The PDK used here is IHP SG13G2 with a modified .lib file: the timing, capacitance and power values were changed, while the .lef, .gds and wire RC files are unchanged. All results below are for the modified .lib, and differ from what the original PDK gives.

**src/rtl/le_config_loader.sv**
```systemverilog
// Bit-serial configuration loader: assembles NUM_FRAMES frames into a shadow register and
// commits them atomically to config_out. Define LE_CONFIG_LOADER_PARITY_EN for per-frame even parity.
module le_config_loader #(
   parameter int FRAME_WIDTH = 17,
   parameter int NUM_FRAMES  = 4
) (
   input  logic                              clock,
   input  logic                              nreset,
   input  logic                              cfg_start,
   input  logic                              cfg_valid,
   input  logic                              cfg_data,
   output logic                              cfg_ready,
   output logic [FRAME_WIDTH*NUM_FRAMES-1:0] config_out,
   output logic                              busy,
   output logic                              done,
   output logic                              error
);

`ifdef LE_CONFIG_LOADER_PARITY_EN
   localparam int FRAME_BITS = FRAME_WIDTH + 1;
`else
   localparam int FRAME_BITS = FRAME_WIDTH;
`endif
   localparam int CFG_W = FRAME_WIDTH * NUM_FRAMES;
   localparam int BCW   = (FRAME_BITS > 1) ? $clog2(FRAME_BITS) : 1;
   localparam int FCW   = (NUM_FRAMES > 1) ? $clog2(NUM_FRAMES) : 1;
   localparam logic [BCW-1:0] LAST_BIT   = BCW'(FRAME_BITS - 1);
   localparam logic [FCW-1:0] LAST_FRAME = FCW'(NUM_FRAMES - 1);

   // Handshake: a bit is transferred on every rising edge where cfg_valid && cfg_ready;
   // cfg_ready depends only on the state register, and cfg_valid may drop at any time to stall.
   typedef enum logic [1:0] {
      ST_IDLE   = 2'd0,
      ST_SHIFT  = 2'd1,
      ST_COMMIT = 2'd2,
      ST_ERROR  = 2'd3
   } state_t;

   state_t                 state_q;
   logic [BCW-1:0]         bit_cnt_q;
   logic [FCW-1:0]         frame_cnt_q;
   logic [FRAME_WIDTH-1:0] frame_q;
   logic [FRAME_WIDTH-1:0] frame_d;
   logic [FRAME_WIDTH-1:0] frame_word;
   logic [CFG_W-1:0]       shadow_q;
   logic [CFG_W-1:0]       shadow_d;
   logic [CFG_W-1:0]       config_q;
   logic                   busy_q;
   logic                   done_q;
`ifdef LE_CONFIG_LOADER_PARITY_EN
   logic                   par_q;
   logic                   error_q;
`endif

   always_comb begin
      frame_d = (frame_q << 1) | FRAME_WIDTH'(cfg_data);
`ifdef LE_CONFIG_LOADER_PARITY_EN
      // the frame-end bit is the parity bit, so the data word is already complete
      frame_word = frame_q;
`else
      frame_word = frame_d;
`endif
      // frames slide down from the top so frame 0 finishes in the least significant slot
      shadow_d = (shadow_q >> FRAME_WIDTH) | (CFG_W'(frame_word) << (CFG_W - FRAME_WIDTH));
   end

   always_ff @(posedge clock) begin
      if (!nreset) begin
         state_q     <= ST_IDLE;
         bit_cnt_q   <= '0;
         frame_cnt_q <= '0;
         frame_q     <= '0;
         shadow_q    <= '0;
         config_q    <= '0;
         busy_q      <= 1'b0;
         done_q      <= 1'b0;
`ifdef LE_CONFIG_LOADER_PARITY_EN
         par_q       <= 1'b0;
         error_q     <= 1'b0;
`endif
      end else begin
         done_q <= 1'b0;
         case (state_q)
            ST_IDLE, ST_ERROR: begin
               if (cfg_start) begin
                  state_q     <= ST_SHIFT;
                  bit_cnt_q   <= '0;
                  frame_cnt_q <= '0;
                  busy_q      <= 1'b1;
`ifdef LE_CONFIG_LOADER_PARITY_EN
                  par_q       <= 1'b0;
                  error_q     <= 1'b0;
`endif
               end
            end
            ST_SHIFT: begin
               if (cfg_start) begin
                  // restart discards any partial load; no bit is taken this cycle
                  bit_cnt_q   <= '0;
                  frame_cnt_q <= '0;
`ifdef LE_CONFIG_LOADER_PARITY_EN
                  par_q       <= 1'b0;
`endif
               end else if (cfg_valid) begin
                  if (bit_cnt_q == LAST_BIT) begin
                     bit_cnt_q <= '0;
`ifdef LE_CONFIG_LOADER_PARITY_EN
                     par_q     <= 1'b0;
                     if (par_q ^ cfg_data) begin
                        state_q <= ST_ERROR;
                        error_q <= 1'b1;
                        busy_q  <= 1'b0;
                     end else begin
                        shadow_q    <= shadow_d;
                        frame_cnt_q <= frame_cnt_q + FCW'(1);
                        if (frame_cnt_q == LAST_FRAME) state_q <= ST_COMMIT;
                     end
`else
                     shadow_q    <= shadow_d;
                     frame_cnt_q <= frame_cnt_q + FCW'(1);
                     if (frame_cnt_q == LAST_FRAME) state_q <= ST_COMMIT;
`endif
                  end else begin
                     bit_cnt_q <= bit_cnt_q + BCW'(1);
                     frame_q   <= frame_d;
`ifdef LE_CONFIG_LOADER_PARITY_EN
                     par_q     <= par_q ^ cfg_data;
`endif
                  end
               end
            end
            ST_COMMIT: begin
               config_q <= shadow_q;
               done_q   <= 1'b1;
               busy_q   <= 1'b0;
               state_q  <= ST_IDLE;
            end
            default: state_q <= ST_IDLE;
         endcase
      end
   end

   assign cfg_ready  = (state_q == ST_SHIFT);
   assign config_out = config_q;
   assign busy       = busy_q;
   assign done       = done_q;
`ifdef LE_CONFIG_LOADER_PARITY_EN
   assign error      = error_q;
`else
   assign error      = 1'b0;
`endif

endmodule

```
**config.mk**
```make
export PLATFORM = ihp-sg13g2
export DESIGN_NAME = le_config_loader
export DESIGN_NICKNAME = d
export VERILOG_FILES = /design/src/rtl/le_config_loader.sv
export SDC_FILE = /design/constraint.sdc
export NUM_CORES = 1
export LEC_CHECK = 0
export BUFFER_PORTS_ARGS = -buffer_cell sg13g2_buf_2
export CAP_MARGIN = 40
export CORE_UTILIZATION = 57
export CTS_CLUSTER_DIAMETER = 80
export DETAILED_ROUTE_END_ITERATION = 7
export LIB_FILES = /design/modified/sg13g2_stdcell_typ_1p20V_25C.lib
export PLACE_DENSITY = 0.81
export SETUP_SLACK_MARGIN = 0.15
export SLEW_MARGIN = 20
export SYNTH_ARGS = -nofsm -noshare
export SYNTH_HDL_FRONTEND = slang
export SYNTH_SLANG_ARGS = --single-unit
export TNS_END_PERCENT = 100
```
**constraint.sdc**
```tcl
create_clock -name clock -period 1.2 [get_ports clock]
set_input_delay 0.06 -clock clock [delete_from_list [all_inputs] [get_ports clock]]
set_output_delay 0.06 -clock clock [all_outputs]
set_load 0.01 [all_outputs]
```
**ihp-sg13g2_excerpts/config.mk**
```make
# From ihp-sg13g2/config.mk (excerpt)
# The design's config.mk overrides what is set with ?=.
export DONT_USE_CELLS += \
sg13g2_lgcp_1 \
sg13g2_sighold \
sg13g2_slgcp_1 \
sg13g2_dfrbp_2
export IO_PLACER_V ?= Metal2
export IO_PLACER_H ?= Metal3
export CORE_MARGIN ?= 17.5
export PLACE_DENSITY ?= 0.65
export MIN_ROUTING_LAYER    ?= Metal2
export MAX_ROUTING_LAYER    ?= Metal5
```
**ihp-sg13g2_excerpts/tech.lef**
```lef
# From ihp-sg13g2/lef/sg13g2_tech.lef (excerpt)
LAYER Metal2
  TYPE ROUTING ;
  DIRECTION VERTICAL ;
  PITCH 0.48 ;
  WIDTH 0.20 ;
END Metal2
LAYER Metal3
  TYPE ROUTING ;
  DIRECTION HORIZONTAL ;
  PITCH 0.42 ;
  WIDTH 0.20 ;
END Metal3
LAYER Metal4
  TYPE ROUTING ;
  DIRECTION VERTICAL ;
  PITCH 0.48 ;
  WIDTH 0.20 ;
END Metal4
LAYER Metal5
  TYPE ROUTING ;
  DIRECTION HORIZONTAL ;
  PITCH 0.42 ;
  WIDTH 0.20 ;
END Metal5
# From ihp-sg13g2/lef/sg13g2_stdcell.lef (excerpt)
SITE CoreSite
  CLASS CORE ;
  SIZE 0.48 BY 3.78 ;
END CoreSite
```
**ihp-sg13g2_excerpts/setRC.tcl**
```tcl
# From ihp-sg13g2/setRC.tcl (excerpt)
# Resistance in kohm and capacitance in pF, per um of wire. Final timing uses extracted values instead.
set_layer_rc -layer Metal2 -resistance 2.53519E-03 -capacitance 1.69121E-04
set_layer_rc -layer Metal3 -resistance 1.54329E-03 -capacitance 1.82832E-04
set_layer_rc -layer Metal4 -resistance 6.31424E-04 -capacitance 1.66454E-04
set_layer_rc -layer Metal5 -resistance 6.84051E-04 -capacitance 8.57431E-05
set_wire_rc -signal -resistance 2.07259E-03 -capacitance 1.73072E-04
set_wire_rc -clock -resistance 2.48603E-03 -capacitance 1.44812E-04
```
**ihp-sg13g2_excerpts/modified/cells.lib**
```liberty
/* modified .lib (not the original values) */
/* An excerpt, not the whole library; the values are the modified ones that the flow read. Cells:
   for some kinds of gate, the type with the most instances after synthesis of run 1. It also covers
   part of the worst setup path after layout of run 1. Some of that path's arcs have their delay
   table, with only the index points near the path's slews and loads. Of an arc's conditions, only
   those that set its delay on the path are kept. Further tables are examples, with their first few
   index points only. Other cells, attributes and tables are omitted. */
/* /design/modified/sg13g2_stdcell_typ_1p20V_25C.lib (modified) */
library (sg13g2_stdcell_typ_1p20V_25C) {
  delay_model : table_lookup;
  capacitive_load_unit (1,pf);
  leakage_power_unit : "1pW";
  time_unit : "1ns";
  voltage_unit : "1V";
  nom_voltage : 1.2;
  power_lut_template (POWER_7x7ds1) {
    variable_1 : input_transition_time;
    variable_2 : total_output_net_capacitance;
  }
  lu_table_template (TIMING_DELAY_7x7ds1) {
    variable_1 : input_net_transition;
    variable_2 : total_output_net_capacitance;
  }
  power_lut_template (passive_POWER_7x1ds1) {
    variable_1 : input_transition_time;
  }
  cell (sg13g2_a22oi_1) {
    area : 10.8486;
    cell_leakage_power : 133.31;
    pin (Y) {
      direction : "output";
      function : "!((A1*A2)+(B1*B2))";
      timing () {
        related_pin : "A1";
        timing_sense : negative_unate;
        timing_type : combinational;
        cell_rise (TIMING_DELAY_7x7ds1) {
          index_1 ("0.0186, 0.0966");
          index_2 ("0.001, 0.0234");
          values ( \
            "0.0378527, 0.129885", \
            "0.0574196, 0.153199" \
          );
        }
      }
      internal_power () {
        related_pin : "B2";
        rise_power (POWER_7x7ds1) {
          index_1 ("0.0186, 0.0966, 0.174");
          index_2 ("0.001, 0.0234, 0.039");
          values ( \
            "0.00292965, 0.00320629, 0.00319294", \
            "0.00262985, 0.00295029, 0.00301869", \
            "0.00268918, 0.00292832, 0.00291866" \
          );
        }
      }
    }
    pin (A1) {
      direction : "input";
      capacitance : 0.00294843;
    }
    pin (A2) {
      direction : "input";
      capacitance : 0.00294091;
    }
    pin (B1) {
      direction : "input";
      capacitance : 0.00288598;
    }
    pin (B2) {
      direction : "input";
      capacitance : 0.00286462;
    }
  }
  cell (sg13g2_and2_1) {
    area : 9.072;
    cell_leakage_power : 105.96;
    pin (X) {
      direction : "output";
      function : "(A*B)";
      timing () {
        related_pin : "A";
        timing_sense : positive_unate;
        timing_type : combinational;
        cell_rise (TIMING_DELAY_7x7ds1) {
          index_1 ("0.0186, 0.0966, 0.174");
          index_2 ("0.001, 0.0234, 0.039");
          values ( \
            "0.0483972, 0.0986099, 0.130513", \
            "0.0718957, 0.122819, 0.154667", \
            "0.087316, 0.138842, 0.170855" \
          );
        }
      }
    }
    pin (A) {
      direction : "input";
      capacitance : 0.00312735;
    }
    pin (B) {
      direction : "input";
      capacitance : 0.00311943;
    }
  }
  cell (sg13g2_buf_1) {
    area : 7.2576;
    cell_leakage_power : 87.1504;
    pin (X) {
      direction : "output";
      function : "A";
    }
    pin (A) {
      direction : "input";
      capacitance : 0.00305558;
    }
  }
  cell (sg13g2_buf_2) {
    area : 9.072;
    pin (X) {
      direction : "output";
      function : "A";
      timing () {
        related_pin : "A";
        timing_sense : positive_unate;
        timing_type : combinational;
        cell_fall (TIMING_DELAY_7x7ds1) {
          index_1 ("0.0186, 0.0966");
          index_2 ("0.001, 0.0468, 0.078");
          values ( \
            "0.0402915, 0.0808949, 0.104086", \
            "0.0642369, 0.105698, 0.128946" \
          );
        }
      }
    }
    pin (A) {
      direction : "input";
      capacitance : 0.003536;
    }
  }
  cell (sg13g2_dfrbpq_1) {
    area : 48.9888;
    cell_leakage_power : 556.462;
    pin (Q) {
      direction : "output";
      function : "IQ";
    }
    pin (CLK) {
      direction : "input";
      capacitance : 0.00282507;
      internal_power () {
        rise_power (passive_POWER_7x1ds1) {
          index_1 ("0.0186, 0.0966, 0.174");
          values ( \
            "0.00983165, 0.00948784, 0.00951134" \
          );
        }
      }
    }
    pin (D) {
      direction : "input";
      capacitance : 0.00144801;
    }
    pin (RESET_B) {
      direction : "input";
      capacitance : 0.00518839;
    }
    ff (IQ,IQN) {
      clear : "RESET_B'";
      clocked_on : "CLK";
      next_state : "D";
    }
  }
  cell (sg13g2_dfrbpq_2) {
    area : 50.8032;
    pin (Q) {
      direction : "output";
      function : "IQ";
      timing () {
        related_pin : "CLK";
        timing_sense : non_unate;
        timing_type : rising_edge;
        cell_fall (TIMING_DELAY_7x7ds1) {
          index_1 ("0.0186, 0.0966, 0.174");
          index_2 ("0.001, 0.0468, 0.078");
          values ( \
            "0.170132, 0.233752, 0.269513", \
            "0.20846, 0.272007, 0.307806", \
            "0.234282, 0.297824, 0.333627" \
          );
        }
      }
    }
    pin (CLK) {
      direction : "input";
      capacitance : 0.00283464;
    }
    pin (D) {
      direction : "input";
      capacitance : 0.00145175;
    }
    pin (RESET_B) {
      direction : "input";
      capacitance : 0.00523333;
    }
    ff (IQ,IQN) {
      clear : "RESET_B'";
      clocked_on : "CLK";
      next_state : "D";
    }
  }
  cell (sg13g2_inv_1) {
    area : 5.4432;
    cell_leakage_power : 51.0326;
    pin (Y) {
      direction : "output";
      function : "!(A)";
      timing () {
        related_pin : "A";
        timing_sense : negative_unate;
        timing_type : combinational;
        cell_rise (TIMING_DELAY_7x7ds1) {
          index_1 ("0.0186, 0.0966, 0.174");
          index_2 ("0.001, 0.0234");
          values ( \
            "0.0119275, 0.0492402", \
            "0.0231034, 0.0738798", \
            "0.0286864, 0.0933974" \
          );
        }
      }
    }
    pin (A) {
      direction : "input";
      capacitance : 0.00312552;
    }
  }
  cell (sg13g2_nand2_1) {
    area : 7.2576;
    cell_leakage_power : 60.1217;
    pin (Y) {
      direction : "output";
      function : "!(A*B)";
    }
    pin (A) {
      direction : "input";
      capacitance : 0.00291479;
    }
    pin (B) {
      direction : "input";
      capacitance : 0.0030079;
    }
  }
  cell (sg13g2_nand2b_1) {
    area : 9.072;
    pin (Y) {
      direction : "output";
      function : "!(!A_N*B)";
      timing () {
        related_pin : "B";
        timing_sense : negative_unate;
        timing_type : combinational;
        cell_rise (TIMING_DELAY_7x7ds1) {
          index_1 ("0.0186, 0.0966");
          index_2 ("0.001, 0.0234, 0.039");
          values ( \
            "0.0219716, 0.0760092, 0.112485", \
            "0.0439649, 0.112416, 0.149798" \
          );
        }
      }
    }
    pin (A_N) {
      direction : "input";
      capacitance : 0.0022646;
    }
    pin (B) {
      direction : "input";
      capacitance : 0.00305562;
    }
  }
  cell (sg13g2_nor2_1) {
    area : 7.2576;
    cell_leakage_power : 101.996;
    pin (Y) {
      direction : "output";
      function : "!(A+B)";
    }
    pin (A) {
      direction : "input";
      capacitance : 0.00310149;
    }
    pin (B) {
      direction : "input";
      capacitance : 0.00297744;
    }
  }
  cell (sg13g2_nor4_2) {
    area : 21.7728;
    pin (Y) {
      direction : "output";
      function : "!(A+B+C+D)";
      timing () {
        related_pin : "B";
        timing_sense : negative_unate;
        timing_type : combinational;
        cell_rise (TIMING_DELAY_7x7ds1) {
          index_1 ("0.0186, 0.0966");
          index_2 ("0.001, 0.0468");
          values ( \
            "0.101082, 0.362149", \
            "0.125183, 0.387513" \
          );
        }
      }
    }
    pin (A) {
      direction : "input";
      capacitance : 0.00587406;
    }
    pin (B) {
      direction : "input";
      capacitance : 0.0058315;
    }
    pin (C) {
      direction : "input";
      capacitance : 0.0057855;
    }
    pin (D) {
      direction : "input";
      capacitance : 0.00564465;
    }
  }
  cell (sg13g2_o21ai_1) {
    area : 9.072;
    cell_leakage_power : 126.64;
    pin (Y) {
      direction : "output";
      function : "!((A1+A2)*B1)";
      timing () {
        related_pin : "B1";
        timing_sense : negative_unate;
        timing_type : combinational;
        when : "(!A1 * A2)";
        cell_fall (TIMING_DELAY_7x7ds1) {
          index_1 ("0.0186, 0.0966");
          index_2 ("0.001, 0.0234");
          values ( \
            "0.0161822, 0.0664731", \
            "0.0271989, 0.0873996" \
          );
        }
      }
      internal_power () {
        related_pin : "B1";
        rise_power (POWER_7x7ds1) {
          index_1 ("0.0186, 0.0966, 0.174");
          index_2 ("0.001, 0.0234");
          values ( \
            "0.00217494, 0.00283448", \
            "0.00197797, 0.00253137", \
            "0.0021684, 0.00234559" \
          );
        }
      }
    }
    pin (A1) {
      direction : "input";
      capacitance : 0.0047876;
    }
    pin (A2) {
      direction : "input";
      capacitance : 0.00474365;
    }
    pin (B1) {
      direction : "input";
      capacitance : 0.00455767;
    }
  }
  cell (sg13g2_or2_2) {
    area : 10.8864;
    pin (X) {
      direction : "output";
      function : "(A+B)";
      timing () {
        related_pin : "B";
        timing_sense : positive_unate;
        timing_type : combinational;
        cell_fall (TIMING_DELAY_7x7ds1) {
          index_1 ("0.0186, 0.0966, 0.174");
          index_2 ("0.001, 0.0468, 0.078, 0.1296");
          values ( \
            "0.0799589, 0.134948, 0.161219, 0.202657", \
            "0.103991, 0.159152, 0.18564, 0.22703", \
            "0.12356, 0.179712, 0.206371, 0.247894" \
          );
        }
      }
    }
    pin (A) {
      direction : "input";
      capacitance : 0.00336484;
    }
    pin (B) {
      direction : "input";
      capacitance : 0.00312857;
    }
  }
  cell (sg13g2_or4_1) {
    area : 14.5152;
    cell_leakage_power : 89.3585;
    pin (X) {
      direction : "output";
      function : "(A+B+C+D)";
    }
    pin (A) {
      direction : "input";
      capacitance : 0.00354535;
    }
    pin (B) {
      direction : "input";
      capacitance : 0.0034211;
    }
    pin (C) {
      direction : "input";
      capacitance : 0.00337621;
    }
    pin (D) {
      direction : "input";
      capacitance : 0.00326374;
    }
  }
  cell (sg13g2_tiehi) {
    area : 7.2576;
    cell_leakage_power : 62.1307;
    pin (L_HI) {
      direction : "output";
      function : "1";
    }
  }
  cell (sg13g2_xnor2_1) {
    area : 14.5152;
    cell_leakage_power : 157.761;
    pin (Y) {
      direction : "output";
      function : "!(A^B)";
      timing () {
        related_pin : "A";
        timing_sense : non_unate;
        timing_type : combinational;
        cell_rise (TIMING_DELAY_7x7ds1) {
          index_1 ("0.0186, 0.0966, 0.174");
          index_2 ("0.001, 0.0234, 0.039");
          values ( \
            "0.0326377, 0.111849, 0.165808", \
            "0.0491627, 0.13115, 0.185327", \
            "0.0594283, 0.14782, 0.202466" \
          );
        }
      }
    }
    pin (A) {
      direction : "input";
      capacitance : 0.00736454;
    }
    pin (B) {
      direction : "input";
      capacitance : 0.00666569;
    }
  }
}
```
The following results are with the modified .lib, not the original.
## The excerpt's cells in the synthesized netlist of run 1

Cells by type:

| cell type | number | area (sq um) |
|---|---|---|
| dfrbpq_1 | 163 | 7985.2 |
| o21ai_1 | 88 | 798.3 |
| nand2_1 | 76 | 551.6 |
| inv_1 | 73 | 397.4 |
| a22oi_1 | 69 | 748.6 |
| nand2b_1 | 69 | 626.0 |
| buf_1 | 25 | 181.4 |
| nor2_1 | 10 | 72.6 |
| buf_2 | 5 | 45.4 |
| xnor2_1 | 2 | 29.0 |
| nor4_2 | 1 | 21.8 |
| or4_1 | 1 | 14.5 |
| and2_1 | 1 | 9.1 |
| tiehi | 1 | 7.3 |
| types not in the excerpt (12) | 56 | 671.3 |
| total | 640 | 12159.3 |

## Worst setup path after layout of run 1, arc by arc

With extracted wires. A load is pins plus wire; the timer also models wire resistance, so a delay can differ from the table's value at that load.

- Path kind: register to register
- Launch clock arrival: 0.2568 ns

Arc by arc:

| cell type | pins | edge in and out | wire delay to the input (ns) | input slew (ns) | load (pF) | arc delay (ns) |
|---|---|---|---|---|---|---|
| dfrbpq_2 | CLK -> Q | rise -> fall | 0.0000 | 0.0165 | 0.0171 | 0.1913 |
| nor4_2 | B -> Y | fall -> rise | 0.0002 | 0.0398 | 0.0091 | 0.1541 |
| nand4_1 | B -> Y | rise -> fall | 0.0001 | 0.1301 | 0.0085 | 0.1413 |
| or2_2 | B -> X | fall -> fall | 0.0001 | 0.1121 | 0.0543 | 0.1690 |
| buf_4 | A -> X | fall -> fall | 0.0014 | 0.0744 | 0.0485 | 0.0800 |
| buf_2 | A -> X | fall -> fall | 0.0012 | 0.0344 | 0.0265 | 0.0677 |
| nand2b_1 | B -> Y | fall -> rise | 0.0003 | 0.0346 | 0.0086 | 0.0457 |
| o21ai_1 | B1 -> Y | rise -> fall | 0.0001 | 0.0418 | 0.0054 | 0.0300 |

- Arrival: 1.1393 ns
- Data required time: 1.3351 ns
- Slack: 0.1958 ns

The following results are with the modified .lib, not the original.
==> impl_metrics.json, run 1 <==
{
  "outcome": "finished, violations left",
  "violations": "fanout limit",
  "max_stage_delay_ns": 0.19,
  "powerDensity_nw_per_um2": 788,
  "path_clk_slew_ns": 0.02,
  "gr-total-overflow": 0,
  "hp-start": "cfg_valid",
  "crit_buf_inv": 2,
  "synth_comb_area_leader": "compound AO/OA/AOI/OAI gates",
  "num_antenna_cells": 0,
  "rsz0062_at_grt": "true",
  "path_cells": "nor4_2, nand4_1, or2_2, buf_4, buf_2, nand2b_1, o21ai_1",
  "metal3_length_um": 8910,
  "r2r_cells": 7,
  "fmax_ghz": 0.996,
  "clock_sinks": 163,
  "power_leakage_nw": 443,
  "hold_violations": 0,
  "crit_family": "simple AND/OR/NAND/NOR gates",
  "fin_worst_skew_ns": 0.00613,
  "design_area_um2": 15800,
  "grt_max_degree": 17,
  "tap_cells": 0,
  "min_to": "state_q[1]$_SDFFE_PN0P_",
  "final.min_clock_period_ns": 1.00,
  "grt_antenna_before_repair": 0,
  "slew_violations": 0,
  "drtAntennaViolNets": 0,
  "grt_pass1_wl_um": 35300,
  "wl_metal2_um": 12600,
  "syn_to_final_growth_pct": 29.8,
  "via_per_inst": 5.49,
  "min_path_cells": 5,
  "fillCellCount": 817,
  "synth_xor_area_share_pct": 0.478,
  "hold_class": "primary input to flop",
  "path_class": "flop to flop",
  "chipHeight_um": 181,
  "relSlewSlack_pct": 92.8,
  "detail_route.wl_per_cell_um": 23.3,
  "metal4WireLength_um": 845,
  "maxCapViolations": 0,
  "die_area_um2": 32800,
  "place.gp.congestion": 0.486,
  "start_util_pct": 58.2,
  "via_count": 5270,
  "grt_pass1_vias": 5219,
  "io_pins": 77,
  "syn_area_per_cell_um2": 19.0,
  "endpoint_kind": "flop",
  "required_ns": 1.34,
  "synth.mux.area_fraction_pct": 0,
  "drive_above_1_share_pct": 16.5,
  "io_buffers": 75,
  "yosys_warnings": 1,
  "row_count": 38,
  "clockBufferDepth": 3,
  "cts_tree": "built",
  "drcViolationCount": 0,
  "fin_crit_sh_pct": 83.7,
  "drv_fanout": 1,
  "synthSimpleGateAreaFrac_pct": 12.7,
  "root_buffer": "buf_8",
  "peakVddDrop_mv": 25.7,
  "core_um2": 20900,
  "worst_pin_slew_ns": 0.180,
  "die_x_um": 181,
  "syn_inst": 640,
  "crit_path_top_delay_cell": "dfrbpq_2",
  "track_usage_pct": 9.17,
  "ys_seq_area_share_pct": 65.7,
  "fin_tns_setup_ns": 0,
  "drt_iter0_drc": 285,
  "h-tree-depth": 5,
  "worstPathArrival_ns": 1.14,
  "clock_latency_ns": 0.26,
  "worst-r2r-setup-slack_ns": 0.20,
  "crit_path_max_fanout": 8,
  "dp_hpwl_um": 16000,
  "place_area_um2": 14100,
  "setup_viol": 0,
  "r2r-start": "bit_cnt_q[3]$_SDFFE_PN0P_",
  "syn_area_um2": 12200,
  "yosys.cell_types.count": 26,
  "synth-compound-area-share_pct": 13.5,
  "drtPass1Iterations": 4,
  "routed_wl_um": 22400,
  "ys_ff_latch": 163,
  "r2r_end": "shadow_q[34]$_SDFFE_PN0P_",
  "nNetsFinal": 964,
  "numCtsBuffers": 49,
  "critPathLaunchType": "flop"
}
-- kinds of logic after synthesis --
| kind of cell | after synthesis |
|---|---|
| and+or+nand+nor | 185 |
| buffers and inverters | 120 |
| AOI/OAI and AO/OA | 166 |
| other | 2 |
| xor gates and xnor gates | 4 |
| DFF | 163 |
-- stage by stage --
| stage | setup WS [ns] | util (%) | cells | hold WS [ns] | power, mW |
|---|---|---|---|---|---|
| final | 0.196 | 75.6 | 960 | 0.0641 | 12.4 |
| after CTS | 0.153 | 75.0 | 957 | 0.0470 | 12.5 |
| after global placement | 0.146 | 67.3 | 899 | 0.218 | 6.81 |
| after floorplan | 0.283 | - | 802 | 0.157 | 6.77 |
| after detailed placement | 0.0926 | 67.4 | 901 | 0.220 | 6.82 |
| after global routing | 0.136 | 75.6 | 960 | 0.0533 | 12.8 |
-- state kept, by name (all words and copies together), names as in the netlist --
register and flops:
bit_cnt_q 5, busy 1, config_out 68, done 1
frame_cnt_q 2, frame_q 16, shadow_q 68, state_q 2
-- Yosys cell counts --
cell / count / share of area (%)
o21ai_1: 88 / 6.6
tielo: 1 / 0.060
dfrbpq_1: 163 / 66
a22oi_1: 69 / 6.2
nor2_1: 10 / 0.60
nand3_1: 19 / 1.4
buf_2: 5 / 0.37
buf_1: 25 / 1.5
nor2b_1: 1 / 0.075
nand4_1: 4 / 0.36
nand2_1: 76 / 4.5
nor3_1: 1 / 0.075
a21oi_1: 7 / 0.52
nor4_2: 1 / 0.18
and2_1: 1 / 0.075
tiehi: 1 / 0.060
or2_1: 1 / 0.075
xnor2_1: 2 / 0.24
nand2b_1: 69 / 5.1
or4_1: 1 / 0.12
buf_4: 12 / 1.4
buf_8: 5 / 0.97
nor4_1: 1 / 0.090
inv_1: 73 / 3.3
a21o_1: 2 / 0.21
xor2_1: 2 / 0.24
-- what timing repair did --
item	4_1_cts	5_1_grt
hold endpoints to repair	12	0
setup buffers	1	3
pin swaps	3	3
gates resized for setup	3	26
hold buffers	3	0
setup endpoints to repair	52	82
-- power breakdown --
part	internal, mW	switching [mW]
Clock	3.62	2.01
Sequential	6.58	0.00987
Combinational	0.0502	0.170
Total	10.3	2.19
-- final cells by class --
class                   instances  area [um2]  share of cell area (%)
clock buffers                  52        1530                    9.67
inverters                      73         397                    2.52
tie cells                     164        1190                    7.54
multi-input cells             355        3260                    20.6
flip-flops and latches        163        7990                    50.6
repair buffers                153        1420                    9.00
-- worst max path at each step --
stage,depth (start not counted),to,start
after CTS,7,shadow_q[11]$_SDFFE_PN0P_,bit_cnt_q[3]$_SDFFE_PN0P_
after floorplan,7,shadow_q[66]$_SDFFE_PN0P_,bit_cnt_q[0]$_SDFFE_PN0P_
after global routing,7,config_out[48]$_SDFFE_PN0P_,state_q[1]$_SDFFE_PN0P_
after detailed placement,7,shadow_q[59]$_SDFFE_PN0P_,bit_cnt_q[0]$_SDFFE_PN0P_
after global placement,7,shadow_q[3]$_SDFFE_PN0P_,bit_cnt_q[0]$_SDFFE_PN0P_
final,7,shadow_q[34]$_SDFFE_PN0P_,bit_cnt_q[3]$_SDFFE_PN0P_
-- worst min-delay path: stages --
cell and delay [ns]:
buf_2 0.05, nand4_1 0.05, nor3_1 0.06, a21oi_1 0.04
nor2_1 0.03
-- layer usage --
metal,global-route usage (%),share of wire [%],vias up
Metal5,0,0,-
Metal4,0,3.8,0
Metal3,12.9,40,137
Metal2,25.2,56,2389
Metal1,-,-,2744
-- placed cells by master, fill, tap and decap left out --
master / instances
buf_4: 13
nor2b_1: 1
dfrbpq_1: 159
buf_8: 35
tiehi: 163
dfrbpq_2: 4
a21o_1: 2
nand2b_2: 1
xor2_1: 2
nand2_1: 76
buf_2: 86
buf_1: 52
nor3_1: 1
or4_1: 1
or2_2: 1
a21oi_1: 7
buf_16: 16
inv_1: 73
nor4_2: 1
o21ai_1: 88
nor4_1: 1
nor2_1: 9
nand3_1: 19
tielo: 1
dlygate4sd3_1: 3
nand2b_1: 68
a22oi_1: 69
xnor2_1: 2
and2_1: 1
nor2_2: 1
nand4_1: 4
Note: power is estimated with default switching activity, not from simulation.
==> run 2, diff against run 1 <==
==> constraint.sdc (replaced) <==
create_clock -name clock -period 0.95 [get_ports clock]
set_input_delay 0.0475 -clock clock [delete_from_list [all_inputs] [get_ports clock]]
set_output_delay 0.0475 -clock clock [all_outputs]
set_load 0.01 [all_outputs]
The following results are with the modified .lib, not the original.
==> run 2 against run 1 <==
Net effect: the run ends with fanout limit, setup timing unresolved; first-iteration DRC count grew 100%; via count grew 18%; sequential power grew 26%; clock skew is essentially flat; clock-buffer cell count grew 1; design area grew 9.5%; critical path type unchanged; largest power group unchanged.
==> impl_metrics.json, run 2 (same netlist as run 1, synthesis figures left out) <==
{
  "worstPathArrival_ns": 1.17,
  "grt_pass1_vias": 5326,
  "max_stage_delay_ns": 0.19,
  "place.gp.congestion": 0.493,
  "root_buffer": "buf_8",
  "fin_worst_skew_ns": 0.00650,
  "power_leakage_nw": 398,
  "maxCapViolations": 0,
  "metal3_length_um": 10700,
  "gr-total-overflow": 0,
  "core_um2": 20900,
  "peakVddDrop_mv": 22.1,
  "numCtsBuffers": 49,
  "crit_buf_inv": 3,
  "fin_tns_setup_ns": -4.64,
  "hold_violations": 0,
  "clockBufferDepth": 3,
  "outcome": "finished, violations left",
  "fmax_ghz": 0.951,
  "syn_to_final_growth_pct": 42.1,
  "io_pins": 77,
  "routed_wl_um": 30100,
  "metal4WireLength_um": 3030,
  "fillCellCount": 617,
  "start_util_pct": 58.2,
  "grt_antenna_before_repair": 0,
  "cts_tree": "built",
  "layout_commonest_cell": "tiehi",
  "tap_cells": 0,
  "via_per_inst": 6.20,
  "violations": "fanout limit, setup timing",
  "drtAntennaViolNets": 0,
  "slew_violations": 0,
  "worst_pin_slew_ns": 0.162,
  "rsz0062_at_grt": "true",
  "io_buffers": 75,
  "die_area_um2": 32800,
  "dp_hpwl_um": 16800,
  "drive_above_1_share_pct": 23.2,
  "relSlewSlack_pct": 93.5,
  "nNetsFinal": 1005,
  "via_count": 6214,
  "endpoint_kind": "flop",
  "grt_pass1_wl_um": 37000,
  "drv_fanout": 1,
  "crit_family": "simple AND/OR/NAND/NOR gates",
  "path_clk_slew_ns": 0.02,
  "fin_crit_sh_pct": 111,
  "powerDensity_nw_per_um2": 927,
  "row_count": 38,
  "final.min_clock_period_ns": 1.05,
  "wl_metal2_um": 16300,
  "path_cells": "nor4_2, nand4_1, buf_2, or2_2, buf_8, buf_8, o21ai_1",
  "hp-start": "cfg_valid",
  "hold_class": "primary input to flop",
  "r2r-start": "bit_cnt_q[0]$_SDFFE_PN0P_",
  "path_class": "flop to flop",
  "h-tree-depth": 5,
  "clock_latency_ns": 0.26,
  "clock_sinks": 163,
  "place_area_um2": 14300,
  "grt_max_degree": 17,
  "worst_path_most_repeated_cell": "buf_8",
  "detail_route.wl_per_cell_um": 30.0,
  "critPathLaunchType": "flop",
  "chipHeight_um": 181,
  "required_ns": 1.07,
  "crit_path_top_delay_cell": "dfrbpq_2",
  "critPathLaunch": "bit_cnt_q[0]$_SDFFE_PN0P_",
  "setup_ws_ns": -0.101,
  "drt_iter0_drc": 581,
  "crit_path_max_fanout": 8,
  "track_usage_pct": 9.74,
  "num_antenna_cells": 0,
  "final_cell_mix": "tiehi, dfrbpq_1, buf_2, o21ai_1, buf_8",
  "holdWs_ns": 0.0630,
  "design_area_um2": 17300,
  "drtPass1Iterations": 5,
  "setup_viol": 68,
  "highest_layer": "Metal5",
  "drcViolationCount": 0,
  "die_x_um": 181
}
## run 2: cell types whose count changed in the layout (fill, tap and decap cells not counted), sizes merged
cell	before	now
buf	202	244
## run 2: per-stage QoR
step                utilization, %  total power, mW  instances  setup WS (ns)
detailed placement            68.6             8.63        910        -0.0493
global placement              68.6             8.62        910        -0.0199
CTS                           77.6             15.8        977        -0.0331
global route                  82.7             16.4       1002         -0.145
floorplan                        -             8.55        802         0.0654
finish                        82.7             16.0       1002         -0.101
## run 2: worst register-to-register path, stage delays in order, from the launching register on
cell and delay, ns:
dfrbpq_2 0.19, nor4_2 0.18, nand4_1 0.10, buf_2 0.07, or2_2 0.14, buf_8 0.09
buf_8 0.06, o21ai_1 0.08
## run 2: worst paths after layout
| kind | to | slack (ns) | cells past startpoint |
|---|---|---|---|
| worst max register to register | shadow_q[62]$_SDFFE_PN0P_ | -0.10 | 7 |
| worst max-delay path | shadow_q[62]$_SDFFE_PN0P_ | -0.10 | 7 |
| worst min-delay path | state_q[1]$_SDFFE_PN0P_ | 0.06 | 6 |
| worst min register to register | shadow_q[7]$_SDFFE_PN0P_ | 0.27 | 2 |
## run 2: power breakdown
group	internal (mW)	switching (mW)
Sequential	8.32	0.00831
Clock	4.58	2.65
Combinational	0.174	0.296
## run 2: cell type report
cell class	count	area (um2)	area share, %
flip-flops and latches	163	7990	46.3
multi-input cells	355	3330	19.3
repair buffers	194	2830	16.4
clock buffers	53	1530	8.87
tie cells	164	1190	6.89
inverters	73	399	2.31
## run 2: metal layers
metal / up-vias / GRT usage [%]
Metal2: 2905 / 27.3
Metal5: - / 0
Metal4: 11 / 0.450
Metal1: 2845 / -
Metal3: 453 / 13.0
## run 2: timing repair
item | 4_1_cts | 5_1_grt
hold buffers | 3 | 0
hold endpoints to repair | 12 | 0
resized for setup | 39 | 102
endpoints found under the setup margin | 160 | 151
setup buffers | 11 | 25
pin swaps | 23 | 77
==> run 3, diff against run 2 <==
--- a/config.mk
+++ b/config.mk
@@ -12,6 +12,7 @@
 export DETAILED_ROUTE_END_ITERATION = 7
 export LIB_FILES = /design/modified/sg13g2_stdcell_typ_1p20V_25C.lib
 export PLACE_DENSITY = 0.81
+export RECOVER_POWER = 50
 export SETUP_SLACK_MARGIN = 0.15
 export SLEW_MARGIN = 20
 export SYNTH_ARGS = -nofsm -noshare
The following results are with the modified .lib, not the original.
==> run 3 against run 2 <==
Net effect: largest power group unchanged; sequential share of layout area increased by 0.37 points; hold slack better by 0.0018 ns; the run still ends with fanout limit, setup timing unresolved; combinational power barely moved.
==> impl_metrics.json, run 3 (same netlist as run 1, synthesis figures left out) <==
{
  "routed_wl_um": 30000,
  "h-tree-depth": 5,
  "syn_to_final_growth_pct": 41.0,
  "nNetsFinal": 1005,
  "p_clk_share_pct": 45.2,
  "final_cell_mix": "tiehi, dfrbpq_1, buf_1, o21ai_1, buf_8",
  "grt_use_metal3_pct": 13.0,
  "path_class": "flop to flop",
  "switchingPower_mw": 2.96,
  "multi_input_area_um2": 3330,
  "worstPathArrival_ns": 1.19,
  "cellInternalPower_mw": 13.1,
  "maxCapViolations": 0,
  "drv_fanout": 1,
  "r2r_cells": 7,
  "die_area_um2": 32800,
  "endpoint_kind": "flop",
  "violations": "fanout limit, setup timing",
  "worst_pin_slew_ns": 0.177,
  "powerDensity_nw_per_um2": 935,
  "path_cells": "nor4_2, nand4_1, buf_2, or2_2, buf_8, buf_8, o21ai_1",
  "instances_no_fill": 1002,
  "outcome": "finished, violations left",
  "setup_viol": 96,
  "rsz0062_at_grt": "true",
  "dp_hpwl_um": 16800,
  "drcViolationCount": 0,
  "r2r_end": "shadow_q[62]$_SDFFE_PN0P_",
  "drt_iter0_drc": 599,
  "required_ns": 1.07,
  "final.min_clock_period_ns": 1.07,
  "cts_tree": "built",
  "critPathLaunchType": "flop",
  "crit_path_top_delay_cell": "dfrbpq_2",
  "grt_util_metal2_pct": 27.3,
  "place.gp.congestion": 0.493,
  "start_util_pct": 58.2,
  "busiest_layer": "Metal2",
  "detail_route.wl_per_cell_um": 29.9,
  "power_frac_comb_pct": 2.9,
  "numCtsBuffers": 49,
  "grt_antenna_before_repair": 0,
  "grt_use_metal4_pct": 0.450,
  "slew_violations": 0,
  "hold_class": "primary input to flop",
  "crit_path_max_fanout": 8,
  "max_stage_delay_ns": 0.19,
  "track_usage_pct": 9.74,
  "core_um2": 20900,
  "hold_violations": 0,
  "clockBufferDepth": 3,
  "setup_ws_ns": -0.119,
  "root_buffer": "buf_8",
  "io_buffers": 75,
  "worst-r2r-setup-slack_ns": -0.12,
  "grt_max_degree": 17,
  "r2r-start": "bit_cnt_q[0]$_SDFFE_PN0P_",
  "num_antenna_cells": 0,
  "drtPass1Iterations": 6,
  "power_leakage_nw": 397,
  "drtAntennaViolNets": 0,
  "chipHeight_um": 181,
  "power_mw": 16.0,
  "via_per_inst": 6.15,
  "swShare_pct": 18.5,
  "p_seq_share_pct": 51.9,
  "clock_latency_ns": 0.26,
  "gr-total-overflow": 0,
  "fin_worst_skew_ns": 0.00735,
  "hp-start": "cfg_valid",
  "worst_path_most_repeated_cell": "buf_8",
  "post-place-cells": 910,
  "die_x_um": 181,
  "relSlewSlack_pct": 92.9,
  "drive_above_1_share_pct": 16.0,
  "io_pins": 77,
  "fmax_ghz": 0.935,
  "path_clk_slew_ns": 0.02,
  "peakVddDrop_mv": 20.9,
  "regArea_um2": 7990,
  "row_count": 38,
  "fillCellCount": 660,
  "via_count": 6161,
  "tap_cells": 0,
  "grt_pass1_vias": 5326,
  "min_path_cells": 6,
  "fin_crit_sh_pct": 113,
  "min_to": "state_q[1]$_SDFFE_PN0P_",
  "grt_pass1_wl_um": 37000,
  "clock_sinks": 163,
  "layout_commonest_cell": "tiehi"
}
==> run 3: changes by cell type in the layout (fill, tap and decap cells not counted) <==
cell    change
nor2_2      -1
buf_1      +71
buf_2      -70
buf_4       -1
nor2_1      +1
==> run 3: layout make-up <==
cell class	instances	area share (%)
Clock buffer	53	8.94
Inverter	73	2.33
Multi-Input combinational cell	355	19.4
Sequential cell	163	46.6
Tie cell	164	6.94
Timing Repair Buffer	194	15.7
==> run 3: worst max path at each step <==
| stage | start | slack [ns] | end |
|---|---|---|---|
| floorplan | bit_cnt_q[1]$_SDFFE_PN0P_ | 0.07 | shadow_q[66]$_SDFFE_PN0P_ |
| global placement | bit_cnt_q[3]$_SDFFE_PN0P_ | -0.02 | shadow_q[59]$_SDFFE_PN0P_ |
| detailed placement | bit_cnt_q[3]$_SDFFE_PN0P_ | -0.05 | shadow_q[0]$_SDFFE_PN0P_ |
| CTS | bit_cnt_q[1]$_SDFFE_PN0P_ | -0.03 | shadow_q[31]$_SDFFE_PN0P_ |
| global route | bit_cnt_q[0]$_SDFFE_PN0P_ | -0.14 | shadow_q[62]$_SDFFE_PN0P_ |
| finish | bit_cnt_q[0]$_SDFFE_PN0P_ | -0.12 | shadow_q[62]$_SDFFE_PN0P_ |
==> run 3: per-layer routing <==
metal | vias to the layer above | share of wire [%] | wire, um
Metal1 | 2843 | - | -
Metal2 | 2870 | 54 | 16200
Metal3 | 442 | 36 | 10700
Metal4 | 6 | 10 | 3000
Metal5 | - | 0.18 | 54
==> run 3: through the flow <==
step | worst slack [ns] | hold WS, ns | TNS [ns] | instance area, um2 | utilization [%]
global placement | -0.0199 | 0.209 | -0.687 | 14300 | 68.6
global route | -0.145 | 0.0483 | -10.32 | 17100 | 82.1
floorplan | 0.0654 | 0.144 | 0 | 13500 | -
CTS | -0.0331 | 0.0264 | -1.05 | 16200 | 77.6
detailed placement | -0.0493 | 0.211 | -1.76 | 14300 | 68.6
finish | -0.119 | 0.0648 | -5.30 | 17100 | 82.1
==> run 3: power groups by stage <==
stage	sequential (mW)	combinational, mW	clock (mW)
finish	8.32	0.468	7.24
global route	8.32	0.500	7.55
CTS	8.32	0.308	7.13
detailed placement	8.37	0.258	0
global placement	8.37	0.248	0
floorplan	8.37	0.185	0
==> run 3: timing repair <==
action	CTS	global route
endpoints found under the setup margin	160	151
setup buffers	11	25
pin swaps	23	77
hold buffers	3	0
gates resized for setup	39	102
hold endpoints to repair	12	0
==> run 3: critical path: cells and delay by family (launching register included) <==
kind                   cells  cell delay, ns
AND/OR/NAND/NOR            3            0.43
AO/OA/AOI/OAI              1            0.09
buffers and inverters      3            0.21
flip-flops                 1            0.19
